## config.mk

```make
export PLATFORM = asap7
export DESIGN_NAME = tx_ring_reader_flat
export DESIGN_NICKNAME = d
export VERILOG_FILES = /design/src/rtl/tx_ring_reader_if.sv /design/src/rtl/tx_ring_reader.sv /design/src/flat_wrapper.sv
export SDC_FILE = /design/constraint.sdc
export NUM_CORES = 1
export LEC_CHECK = 0
export ABC_CLOCK_PERIOD_IN_PS = 650
export BUFFER_PORTS_ARGS = -buffer_cell BUFx3_ASAP7_75t_R
export CAP_MARGIN = 20
export CORE_MARGIN = 1
export CORE_UTILIZATION = 65
export CORNER = BC
export CTS_CLUSTER_SIZE = 16
export DETAILED_ROUTE_END_ITERATION = 10
export GPL_ROUTABILITY_DRIVEN = 0
export PLACE_DENSITY = 0.95
export REMOVE_ABC_BUFFERS = 1
export SLEW_MARGIN = 10
export SYNTH_ARGS = -nofsm -noshare
export SYNTH_HDL_FRONTEND = slang
export SYNTH_SLANG_ARGS = --single-unit
```

## constraint.sdc

```tcl
# times in ps, capacitances in fF
create_clock -name clk -period 650 [get_ports clk]
set_input_delay 130 -clock clk [delete_from_list [all_inputs] [get_ports clk]]
set_output_delay 130 -clock clk [all_outputs]
set_load 1 [all_outputs]
```

## src/rtl/tx_ring_reader_if.sv

```systemverilog
// Bus bundle for tx_ring_reader: ring RAM read port, pointers, byte stream and status.
// master = the reader, slave = ring/CPU/modulator side.
interface tx_ring_reader_if #(
  parameter int ADDR_W     = 8,
  parameter int WORD_BYTES = 4
) ();
  logic                    en_i;
  logic [ADDR_W-1:0]       wp_i;
  logic [ADDR_W-1:0]       rp_o;
  logic [ADDR_W-1:0]       raddr_o;
  logic                    rce_o;
  logic [8*WORD_BYTES-1:0] rdata_i;
  logic [7:0]              byte_o;
  logic                    valid_o;
  logic                    ready_i;
  logic                    begin_o;
  logic                    end_o;
  logic                    aborted_o;
  logic                    abort_i;
  logic                    err_o;
  logic                    clk_req_o;
  logic                    irq_o;

  modport master (
    input  en_i, wp_i, rdata_i, ready_i, abort_i,
    output rp_o, raddr_o, rce_o, byte_o, valid_o, begin_o, end_o,
           aborted_o, err_o, clk_req_o, irq_o
  );

  modport slave (
    output en_i, wp_i, rdata_i, ready_i, abort_i,
    input  rp_o, raddr_o, rce_o, byte_o, valid_o, begin_o, end_o,
           aborted_o, err_o, clk_req_o, irq_o
  );
endinterface

```

## src/rtl/tx_ring_reader.sv

```systemverilog
// TX ring reader: length-prefixed messages from ring RAM streamed out byte-by-byte.
// Define TX_RING_PREFETCH_EN to add a second word buffer that hides payload read latency.
module tx_ring_reader #(
  parameter int ADDR_W     = 8,
  parameter int WORD_BYTES = 4,
  parameter int LEN_W      = 10
) (
  input  logic            clk,
  input  logic            rst,
  tx_ring_reader_if.master bus
);
  localparam int WB_SH = $clog2(WORD_BYTES);
  localparam int DW    = 8 * WORD_BYTES;
  localparam int CW    = ((LEN_W > ADDR_W) ? LEN_W : ADDR_W) + 4;

  typedef enum logic [2:0] {
    IDLE, HDR_REQ, HDR_LAT, PL_REQ, PL_LAT, STREAM, FINISH, ERROR
  } state_t;

  state_t            state;
  logic [ADDR_W-1:0] rp, raddr;
  logic [LEN_W-1:0]  len, idx;
  logic [CW-1:0]     nwords;
  logic [DW-1:0]     wbuf;
  logic [7:0]        byte_q;
  logic              rce, valid, begin_p, end_p, aborted, err, irq;

  logic [LEN_W-1:0]  hdr_len, idx_n;
  logic [CW-1:0]     hdr_words, avail;
  logic              last_lane, last_byte, abort_now;

  assign hdr_len   = bus.rdata_i[LEN_W-1:0];
  assign hdr_words = (CW'(hdr_len) + CW'(WORD_BYTES - 1)) >> WB_SH;
  // avail is taken modulo ring depth before widening so wrap-around is transparent
  assign avail     = CW'(ADDR_W'(bus.wp_i - rp));
  assign idx_n     = idx + LEN_W'(1);
  assign last_lane = (idx & LEN_W'(WORD_BYTES - 1)) == LEN_W'(WORD_BYTES - 1);
  assign last_byte = (idx == len - LEN_W'(1));
  // a byte whose handshake completes with abort still counts; the final byte wins over abort
  assign abort_now = bus.abort_i &&
                     (state == PL_REQ || state == PL_LAT ||
                      (state == STREAM && !(bus.ready_i && last_byte)));

  function automatic logic [7:0] lane_byte(input logic [DW-1:0] w, input logic [LEN_W-1:0] i);
    logic [DW-1:0] s;
    s = w >> (8 * int'(i & LEN_W'(WORD_BYTES - 1)));
    return s[7:0];
  endfunction

  function automatic logic [ADDR_W-1:0] word_addr(input logic [ADDR_W-1:0] base,
                                                  input logic [LEN_W-1:0]  i);
    return base + ADDR_W'(1) + ADDR_W'(i >> WB_SH);
  endfunction

`ifdef TX_RING_PREFETCH_EN
  logic [DW-1:0] nbuf, pf_word;
  logic          nbuf_vld, pf_issue, pf_data;

  // the prefetched word may be landing on rdata_i in the very cycle the lane boundary is crossed
  assign pf_word = nbuf_vld ? nbuf : bus.rdata_i;

  function automatic logic more_words(input logic [LEN_W-1:0] i, input logic [CW-1:0] n);
    return (WORD_BYTES > 1) && ((CW'(i >> WB_SH) + CW'(1)) < n);
  endfunction
`endif

  always_ff @(posedge clk) begin
    if (rst) begin
      state   <= IDLE;
      rp      <= '0;
      raddr   <= '0;
      len     <= '0;
      idx     <= '0;
      nwords  <= '0;
      wbuf    <= '0;
      byte_q  <= '0;
      rce     <= 1'b0;
      valid   <= 1'b0;
      begin_p <= 1'b0;
      end_p   <= 1'b0;
      aborted <= 1'b0;
      err     <= 1'b0;
      irq     <= 1'b0;
`ifdef TX_RING_PREFETCH_EN
      nbuf     <= '0;
      nbuf_vld <= 1'b0;
      pf_issue <= 1'b0;
      pf_data  <= 1'b0;
`endif
    end else begin
      rce     <= 1'b0;
      begin_p <= 1'b0;
      end_p   <= 1'b0;
      aborted <= 1'b0;
      irq     <= 1'b0;
`ifdef TX_RING_PREFETCH_EN
      pf_issue <= 1'b0;
      pf_data  <= pf_issue;
      if (pf_data) begin
        nbuf     <= bus.rdata_i;
        nbuf_vld <= 1'b1;
      end
`endif
      if (abort_now) begin
        state   <= FINISH;
        end_p   <= 1'b1;
        aborted <= 1'b1;
        irq     <= 1'b1;
        valid   <= 1'b0;
`ifdef TX_RING_PREFETCH_EN
        nbuf_vld <= 1'b0;
`endif
      end else begin
        case (state)
          IDLE: if (bus.en_i && bus.wp_i != rp) begin
            state   <= HDR_REQ;
            rce     <= 1'b1;
            raddr   <= rp;
            begin_p <= 1'b1;
          end
          HDR_REQ: state <= HDR_LAT;
          HDR_LAT: begin
            len    <= hdr_len;
            idx    <= '0;
            nwords <= hdr_words;
`ifdef TX_RING_PREFETCH_EN
            nbuf_vld <= 1'b0;
`endif
            if (hdr_words + CW'(1) > avail) begin
              state <= ERROR;
              err   <= 1'b1;
              irq   <= 1'b1;
            end else if (hdr_len == '0) begin
              state <= FINISH;
              end_p <= 1'b1;
              irq   <= 1'b1;
            end else begin
              state <= PL_REQ;
              rce   <= 1'b1;
              raddr <= rp + ADDR_W'(1);
            end
          end
          PL_REQ: state <= PL_LAT;
          PL_LAT: begin
            state  <= STREAM;
            wbuf   <= bus.rdata_i;
            byte_q <= lane_byte(bus.rdata_i, idx);
            valid  <= 1'b1;
`ifdef TX_RING_PREFETCH_EN
            if (more_words(idx, nwords)) begin
              rce      <= 1'b1;
              pf_issue <= 1'b1;
              raddr    <= word_addr(rp, idx) + ADDR_W'(1);
            end
`endif
          end
          STREAM: if (bus.ready_i) begin
            if (last_byte) begin
              state <= FINISH;
              valid <= 1'b0;
              end_p <= 1'b1;
              irq   <= 1'b1;
            end else begin
              idx <= idx_n;
              if (!last_lane) begin
                byte_q <= lane_byte(wbuf, idx_n);
              end
`ifdef TX_RING_PREFETCH_EN
              else if (nbuf_vld || pf_data) begin
                wbuf     <= pf_word;
                byte_q   <= lane_byte(pf_word, idx_n);
                nbuf_vld <= 1'b0;
                if (more_words(idx_n, nwords)) begin
                  rce      <= 1'b1;
                  pf_issue <= 1'b1;
                  raddr    <= word_addr(rp, idx_n) + ADDR_W'(1);
                end
              end
`endif
              else begin
                state <= PL_REQ;
                valid <= 1'b0;
                rce   <= 1'b1;
                raddr <= word_addr(rp, idx_n);
              end
            end
          end
          FINISH: begin
            rp    <= rp + ADDR_W'(1) + ADDR_W'(nwords);
            state <= IDLE;
          end
          ERROR: begin
            rp    <= bus.wp_i;
            state <= IDLE;
          end
          default: state <= IDLE;
        endcase
      end
    end
  end

  assign bus.rp_o      = rp;
  assign bus.raddr_o   = raddr;
  assign bus.rce_o     = rce;
  assign bus.byte_o    = byte_q;
  assign bus.valid_o   = valid;
  assign bus.begin_o   = begin_p;
  assign bus.end_o     = end_p;
  assign bus.aborted_o = aborted;
  assign bus.err_o     = err;
  assign bus.irq_o     = irq;
  assign bus.clk_req_o = (state != IDLE);
endmodule
```

## src/flat_wrapper.sv

```systemverilog
// flat-port wrapper written by rule: the top's interface ports become plain ports
module tx_ring_reader_flat 
#(
  parameter int ADDR_W     = 8,
  parameter int WORD_BYTES = 4,
  parameter int LEN_W      = 10
)
  (clk, rst, bus_en_i, bus_wp_i, bus_rdata_i, bus_ready_i, bus_abort_i, bus_rp_o, bus_raddr_o, bus_rce_o, bus_byte_o, bus_valid_o, bus_begin_o, bus_end_o, bus_aborted_o, bus_err_o, bus_clk_req_o, bus_irq_o);
  tx_ring_reader_if #(.ADDR_W(ADDR_W), .WORD_BYTES(WORD_BYTES)) bus_i ();
  input  logic clk;
  input  logic rst;
  input wire logic [$bits(bus_i.en_i)-1:0] bus_en_i;
  input wire logic [$bits(bus_i.wp_i)-1:0] bus_wp_i;
  input wire logic [$bits(bus_i.rdata_i)-1:0] bus_rdata_i;
  input wire logic [$bits(bus_i.ready_i)-1:0] bus_ready_i;
  input wire logic [$bits(bus_i.abort_i)-1:0] bus_abort_i;
  output wire logic [$bits(bus_i.rp_o)-1:0] bus_rp_o;
  output wire logic [$bits(bus_i.raddr_o)-1:0] bus_raddr_o;
  output wire logic [$bits(bus_i.rce_o)-1:0] bus_rce_o;
  output wire logic [$bits(bus_i.byte_o)-1:0] bus_byte_o;
  output wire logic [$bits(bus_i.valid_o)-1:0] bus_valid_o;
  output wire logic [$bits(bus_i.begin_o)-1:0] bus_begin_o;
  output wire logic [$bits(bus_i.end_o)-1:0] bus_end_o;
  output wire logic [$bits(bus_i.aborted_o)-1:0] bus_aborted_o;
  output wire logic [$bits(bus_i.err_o)-1:0] bus_err_o;
  output wire logic [$bits(bus_i.clk_req_o)-1:0] bus_clk_req_o;
  output wire logic [$bits(bus_i.irq_o)-1:0] bus_irq_o;
  assign bus_i.en_i = bus_en_i;
  assign bus_i.wp_i = bus_wp_i;
  assign bus_i.rdata_i = bus_rdata_i;
  assign bus_i.ready_i = bus_ready_i;
  assign bus_i.abort_i = bus_abort_i;
  assign bus_rp_o = bus_i.rp_o;
  assign bus_raddr_o = bus_i.raddr_o;
  assign bus_rce_o = bus_i.rce_o;
  assign bus_byte_o = bus_i.byte_o;
  assign bus_valid_o = bus_i.valid_o;
  assign bus_begin_o = bus_i.begin_o;
  assign bus_end_o = bus_i.end_o;
  assign bus_aborted_o = bus_i.aborted_o;
  assign bus_err_o = bus_i.err_o;
  assign bus_clk_req_o = bus_i.clk_req_o;
  assign bus_irq_o = bus_i.irq_o;
  tx_ring_reader #(.ADDR_W(ADDR_W), .WORD_BYTES(WORD_BYTES), .LEN_W(LEN_W)) u_core (.clk(clk), .rst(rst), .bus(bus_i));
endmodule
```

Yosys cells after proc, flatten, opt, wreduce, memory -nomap -nowiden. Index checks and enable logic that the tools add are counted.

Input port bits: 45. Output and inout bits: 32. Word-level logic and storage cells: 121. Register bits: 94.

Order comparisons: 1. Reductions and logical operators: 27. Shift-type cells: 2. Bitwise gates (word level): 2. $add $sub $neg: 8. Eq/ne operators: 21. Mux-type cells: 44.

Operators by type and width (number): 2-to-1 mux 8 bit (9); >> shifter 32 x 5 -> 8 bit (2); case mux 8 bit (2 select lines) (2); case mux 8 bit (3 select lines) (1); 2-to-1 mux 3 bit (7); case mux 3 bit (7 select lines) (1); 2-to-1 mux 10 bit (2); case mux 10 bit (2 select lines) (1); 2-to-1 mux 1 bit (17); adder 8 bit (2); > comparator 14 x 8 -> 1 bit (1); == test 3 bit, second input constant (4); AND reduction 3 bit (4); adder 10 x 2 -> 11 bit, second input constant (1); adder 10 x 1 -> 10 bit, second input constant (1); adder 9 x 1 -> 10 bit, second input constant (1); == test 10 bit (1); zero test 10 bit (1); != test 2 bit, second input constant (5); subtractor 10 x 1 -> 10 bit, second input constant (1); adder 8 x 1 -> 8 bit, second input constant (1); != test 8 bit (1); AND reduction 8 bit (1); subtractor 8 bit (1); other kinds (21) (37).

Depth between registers and ports, before layout.
Depth in word-level cells: 9. Depth in mapped cells: 19. Gate-level depth less buffers: 18.

Worst setup path before layout. OpenSTA, ideal clock, no wires.

Path type: register to register. From: reg u_core.idx[1]. To: reg u_core.raddr[7], in the netlist u_core.bus.raddr_o[7]. Required time: 634.8 ps. Library setup time: 15.2 ps. Period minus slack after synthesis: 409.4 ps. Path buffers: 1. Cell stages (with the launch flop): 20. Arrival: 394.2 ps. Path slack: 240.6 ps. Cell sequence: DFFHQNx1 > BUFx6f > NOR2x1 > XNOR2x2 > AND2x2 > FAx1 > INVx1 > MAJx2 > MAJx2 > FAx1 > INVx1 > FAx1 > FAx1 > XNOR2x2 > XNOR2x2 > XOR2x2 > AOI21x1 > OA211x2 > INVx1 > OA211x2.

Cells in the longest elaborated chain, start to end: 8. Elaborated cells between the ends (all ways): 17. Classes of those cells: 2 x add/sub; 4 x eq/ne; 4 x mux; 1 x bitwise; 6 x reduce/logical.

Ends and longest elaborated chain: start: declaration (RTL line tx_ring_reader.sv:22) `logic [LEN_W-1:0] len, idx;`; start signal: assignment (RTL line tx_ring_reader.sv:164) `idx <= idx_n;`; branches (longest 8 deep; another with adder 10 x 1 -> 10 bit); end signal: assignment (RTL line tx_ring_reader.sv:118) `raddr <= rp;`; end signal: assignment (RTL line tx_ring_reader.sv:140) `raddr <= rp + ADDR_W'(1);`; end signal: assignment (RTL line tx_ring_reader.sv:184) `raddr <= word_addr(rp, idx_n);`; end: declaration (RTL line tx_ring_reader.sv:21) `logic [ADDR_W-1:0] rp, raddr;`.

Several ways; the timed one is not identified. The select of a mux whose other input is x is not followed. A chain may end at the register's enable or synchronous reset.

Worst setup path in the final report.
From: reg u_core.idx[0]. To: reg u_core.raddr[7], in the netlist u_core.bus.raddr_o[7].

Same word-level chain as after synthesis.

==> results.toml <==
[floorplanning]
floorplan.rows = 45
die_area_um2 = 207
floorplan.io_pins = 77
core_um2 = 150
horizontal_extent_of_the_die_um = 14.4
die-height_um = 14.4
initial_core_util_pct = 66.5

[clock_tree]
clkSlewWorstSetupHoldPaths_ps = 22
postCtsSetupBuffers = 0
clkSinkCount = 94
cts-root-to-sink-buffers = 2
clk-insertion-delay-late_ps = 52
cts-buffers-inserted = 9
clock_tree.htree_level_count = 3
ctsHoldBuffers = 0
cts.root.buffer_cell = "BUFx4_ASAP7_75t_R"
tritoncts = "done"
cts_resized = 0

[detailed_routing]
drt_iter0_drc = 228
route.vias.total = 7344
routed_via_density = 7.89
drc = 0
drt-total-wl_um = 1940
drtPass1Iterations = 4
ant_nets = 0
avgRoutedWirePerCell_um = 2.08

[finish]
fillerInstances = 754
top_library_cells_by_usage_in_the_layout_fill_and_taps_aside = "94 x DFFHQNx1_ASAP7_75t_R, 91 x NAND2x1_ASAP7_75t_R, 89 x OA211x2_ASAP7_75t_R"
layout.core_utilization_pct = 70.5
drive_gt1_share_pct = 42.1
most_common_cell_after_layout_fill_and_taps_aside = "DFFHQNx1_ASAP7_75t_R"
syn2layout_area_growth_pct = 6.05
antenna_cells_inserted = 0
nets = 893

[grt]
vias_in_the_first_global_route = 6587
grt_overflow_total = 0
global_route.usage.total_pct = 11.2
first_pass_grt_wire_length_um = 3060
grt_max_degree = 65

[synth]
syn-cell-area_um2 = 99.9
async_reset_ff_share_pct = 0
synth_cells = 811
yosysSeqAreaShare_pct = 27.4
yosysWarnings = 1
syn_avg_cell_area_um2 = 0.123
ys_seq_elements = 94
synth.distinct_cells = 47
synthFlopType = "DFFHQNx1_ASAP7_75t_R"

[min_path]
worst_hold_path_type = "flop to flop"
hold_path.startpoint = "u_core.bus.raddr_o[0]"

[setup_path]
end_kind = "flop"
critPathSlowestCell = "DFFHQNx1_ASAP7_75t_R"
worstPathMaxFanout = 25
critical-path-max-stage-delay_ps = 95
timing.critical_path.mode_cell = "FAx1_ASAP7_75t_R"
timing.reg2reg.setup_slack_ps = 161
required_ps = 693
crit_path_start_kind = "flop"
critical_path_start = "u_core.idx[0]"
cp.arrival_ps = 532
path_cells = "NOR2x1 > XNOR2x2 > AND2x2 > FAx1 > INVx1 > MAJx2 > MAJx2 > FAx1 > INVx1 > FAx1 > FAx1 > XNOR2x2 > XNOR2x2 > XOR2x2 > AOI21x1 > OA211x2 > INVx1 > OA211x2"
criticalPathCategory = "flop to flop"
r2r_start = "u_core.idx[0]"

[timing]
clock.fmax_mhz = 2050
hold_viol_final = 0
worst_clock_skew_ps = 4.02
fin_setup_tns_ps = 0
slew-limit-headroom_pct = 23.3
finalCriticalPeriod_ps = 489
final.period_utilization_pct = 75.2
final_setup_violating_endpoints = 0
transition_time_at_the_pin_with_the_least_slew_margin_ps = 245
grt_setup_unrepaired = "no"
max_slew_violation_count = 0

[power_and_ir_drop]
power_density_nw_per_um2 = 9510
report.power.total_mw = 1.01
p_leak_nw = 73.1
peakVddDrop_v = 0.00220

[placement]
port_buffers = 76
post-dp-hpwl_um = 1400

[run]
max-cap-violations = 0

[status]
status = "finished clean"
==> power by group <==
part / leakage [nW] / switching [mW] / internal [mW]
clock network: 1.29 / 0.0867 / 0.0454
logic: 56.4 / 0.233 / 0.269
registers: 15.4 / 0.0604 / 0.313
==> metrics by stage <==
| stage | setup slack (ps) | instances | cell area [um^2] | hold slack (ps) |
|---|---|---|---|---|
| floorplan | 140 | 747 | 94.4 | 40.3 |
| global placement | 172 | 915 | 104 | 42.3 |
| detailed placement | 162 | 915 | 104 | 42.0 |
| CTS | 164 | 931 | 106 | 43.1 |
| global route | 150 | 931 | 106 | 44.0 |
| finish | 161 | 931 | 106 | 42.8 |
==> worst paths after layout <==
check | cells past startpoint | end
worst min register to register | 1 | u_core.bus.raddr_o[0]
worst max-delay path | 18 | u_core.bus.raddr_o[7]
worst min-delay path | 1 | u_core.bus.raddr_o[0]
worst max register to register | 18 | u_core.bus.raddr_o[7]
==> critical path: cells and delay by family (launching register included) <==
| family | cells | cell delay, ps |
|---|---|---|
| and+or+nand+nor | 2 | 69 |
| buffers and inverters | 3 | 29 |
| DFF | 1 | 95 |
| xor gates and xnor gates | 4 | 107 |
| adders and majority gates | 6 | 130 |
| AOI/OAI and AO/OA | 3 | 48 |
==> cell families after synthesis <==
| kind of cell | synth area share, % |
|---|---|
| AO/OA/AOI/OAI | 26.7 |
| XOR/XNOR | 9.82 |
| adder cells (fa/ha/maj) | 3.24 |
| buffers and inverters | 9.10 |
| flip-flops | 27.4 |
| AND/OR/NAND/NOR | 23.7 |
==> cell type report <==
class	instances	area, um^2	area share (%)
clock buffer	10	1.04	0.977
tap	90	2.62	2.48
inverter	81	3.60	3.40
multi-input combinational	572	63.4	59.8
sequential	94	27.4	25.9
timing repair buffer	78	6.82	6.44
clock inverter	6	1.06	1.00
==> cell usage after synthesis, types with 2 or more instances <==
library cell          instances  area [um^2]
OA211x2_ASAP7_75t_R          89         10.4
AND2x2_ASAP7_75t_R           39         3.41
AOI21x1_ASAP7_75t_R          10         1.17
AOI22x1_ASAP7_75t_R           3        0.437
BUFx2_ASAP7_75t_R            48         3.50
OR3x1_ASAP7_75t_R            27         2.36
AO221x1_ASAP7_75t_R           4        0.583
BUFx6f_ASAP7_75t_R            5        0.729
FAx1_ASAP7_75t_R             12         2.45
AND3x1_ASAP7_75t_R           35         3.06
AO21x1_ASAP7_75t_R           60         5.25
XNOR2x2_ASAP7_75t_R          37         5.93
AO32x1_ASAP7_75t_R            2        0.233
OA21x2_ASAP7_75t_R           27         2.76
BUFx3_ASAP7_75t_R             7        0.612
AND4x2_ASAP7_75t_R            3        0.350
MAJx2_ASAP7_75t_R             6        0.787
NAND3x1_ASAP7_75t_R           4        0.642
OAI21x1_ASAP7_75t_R          18         2.10
INVx2_ASAP7_75t_R             2        0.117
AND4x1_ASAP7_75t_R            7        0.714
INVx1_ASAP7_75t_R            78         3.41
XOR2x2_ASAP7_75t_R           22         3.53
XNOR2x1_ASAP7_75t_R           2        0.350
OR4x1_ASAP7_75t_R             7        0.714
AOI221x1_ASAP7_75t_R         10         2.04
DFFHQNx1_ASAP7_75t_R         94         27.4
AO22x1_ASAP7_75t_R            2        0.262
NOR2x1_ASAP7_75t_R           16         1.40
OR2x2_ASAP7_75t_R            26         2.27
NAND2x1_ASAP7_75t_R          91         7.96
AOI211x1_ASAP7_75t_R          3        0.525
==> per-layer routing <==
metal	routed length [um]	GRT usage (%)	share of wire, %
M6	0	0	0
M4	243	3.15	13
M5	69	3.71	3.6
M3	953	22.6	49
M7	0	0	0
M2	673	25.0	35
==> state kept, by name, summed over array words and instances (netlist names) <==
register / cells
u_core.bus.aborted_o: 1
u_core.bus.begin_o: 1
u_core.bus.byte_o: 8
u_core.bus.end_o: 1
u_core.bus.err_o: 1
u_core.bus.irq_o: 1
u_core.bus.raddr_o: 8
u_core.bus.rce_o: 1
u_core.bus.rp_o: 8
u_core.bus.valid_o: 1
u_core.idx: 10
u_core.len: 10
u_core.nwords: 8
u_core.state: 3
u_core.wbuf: 32
Power figures use the tool's default switching activity.
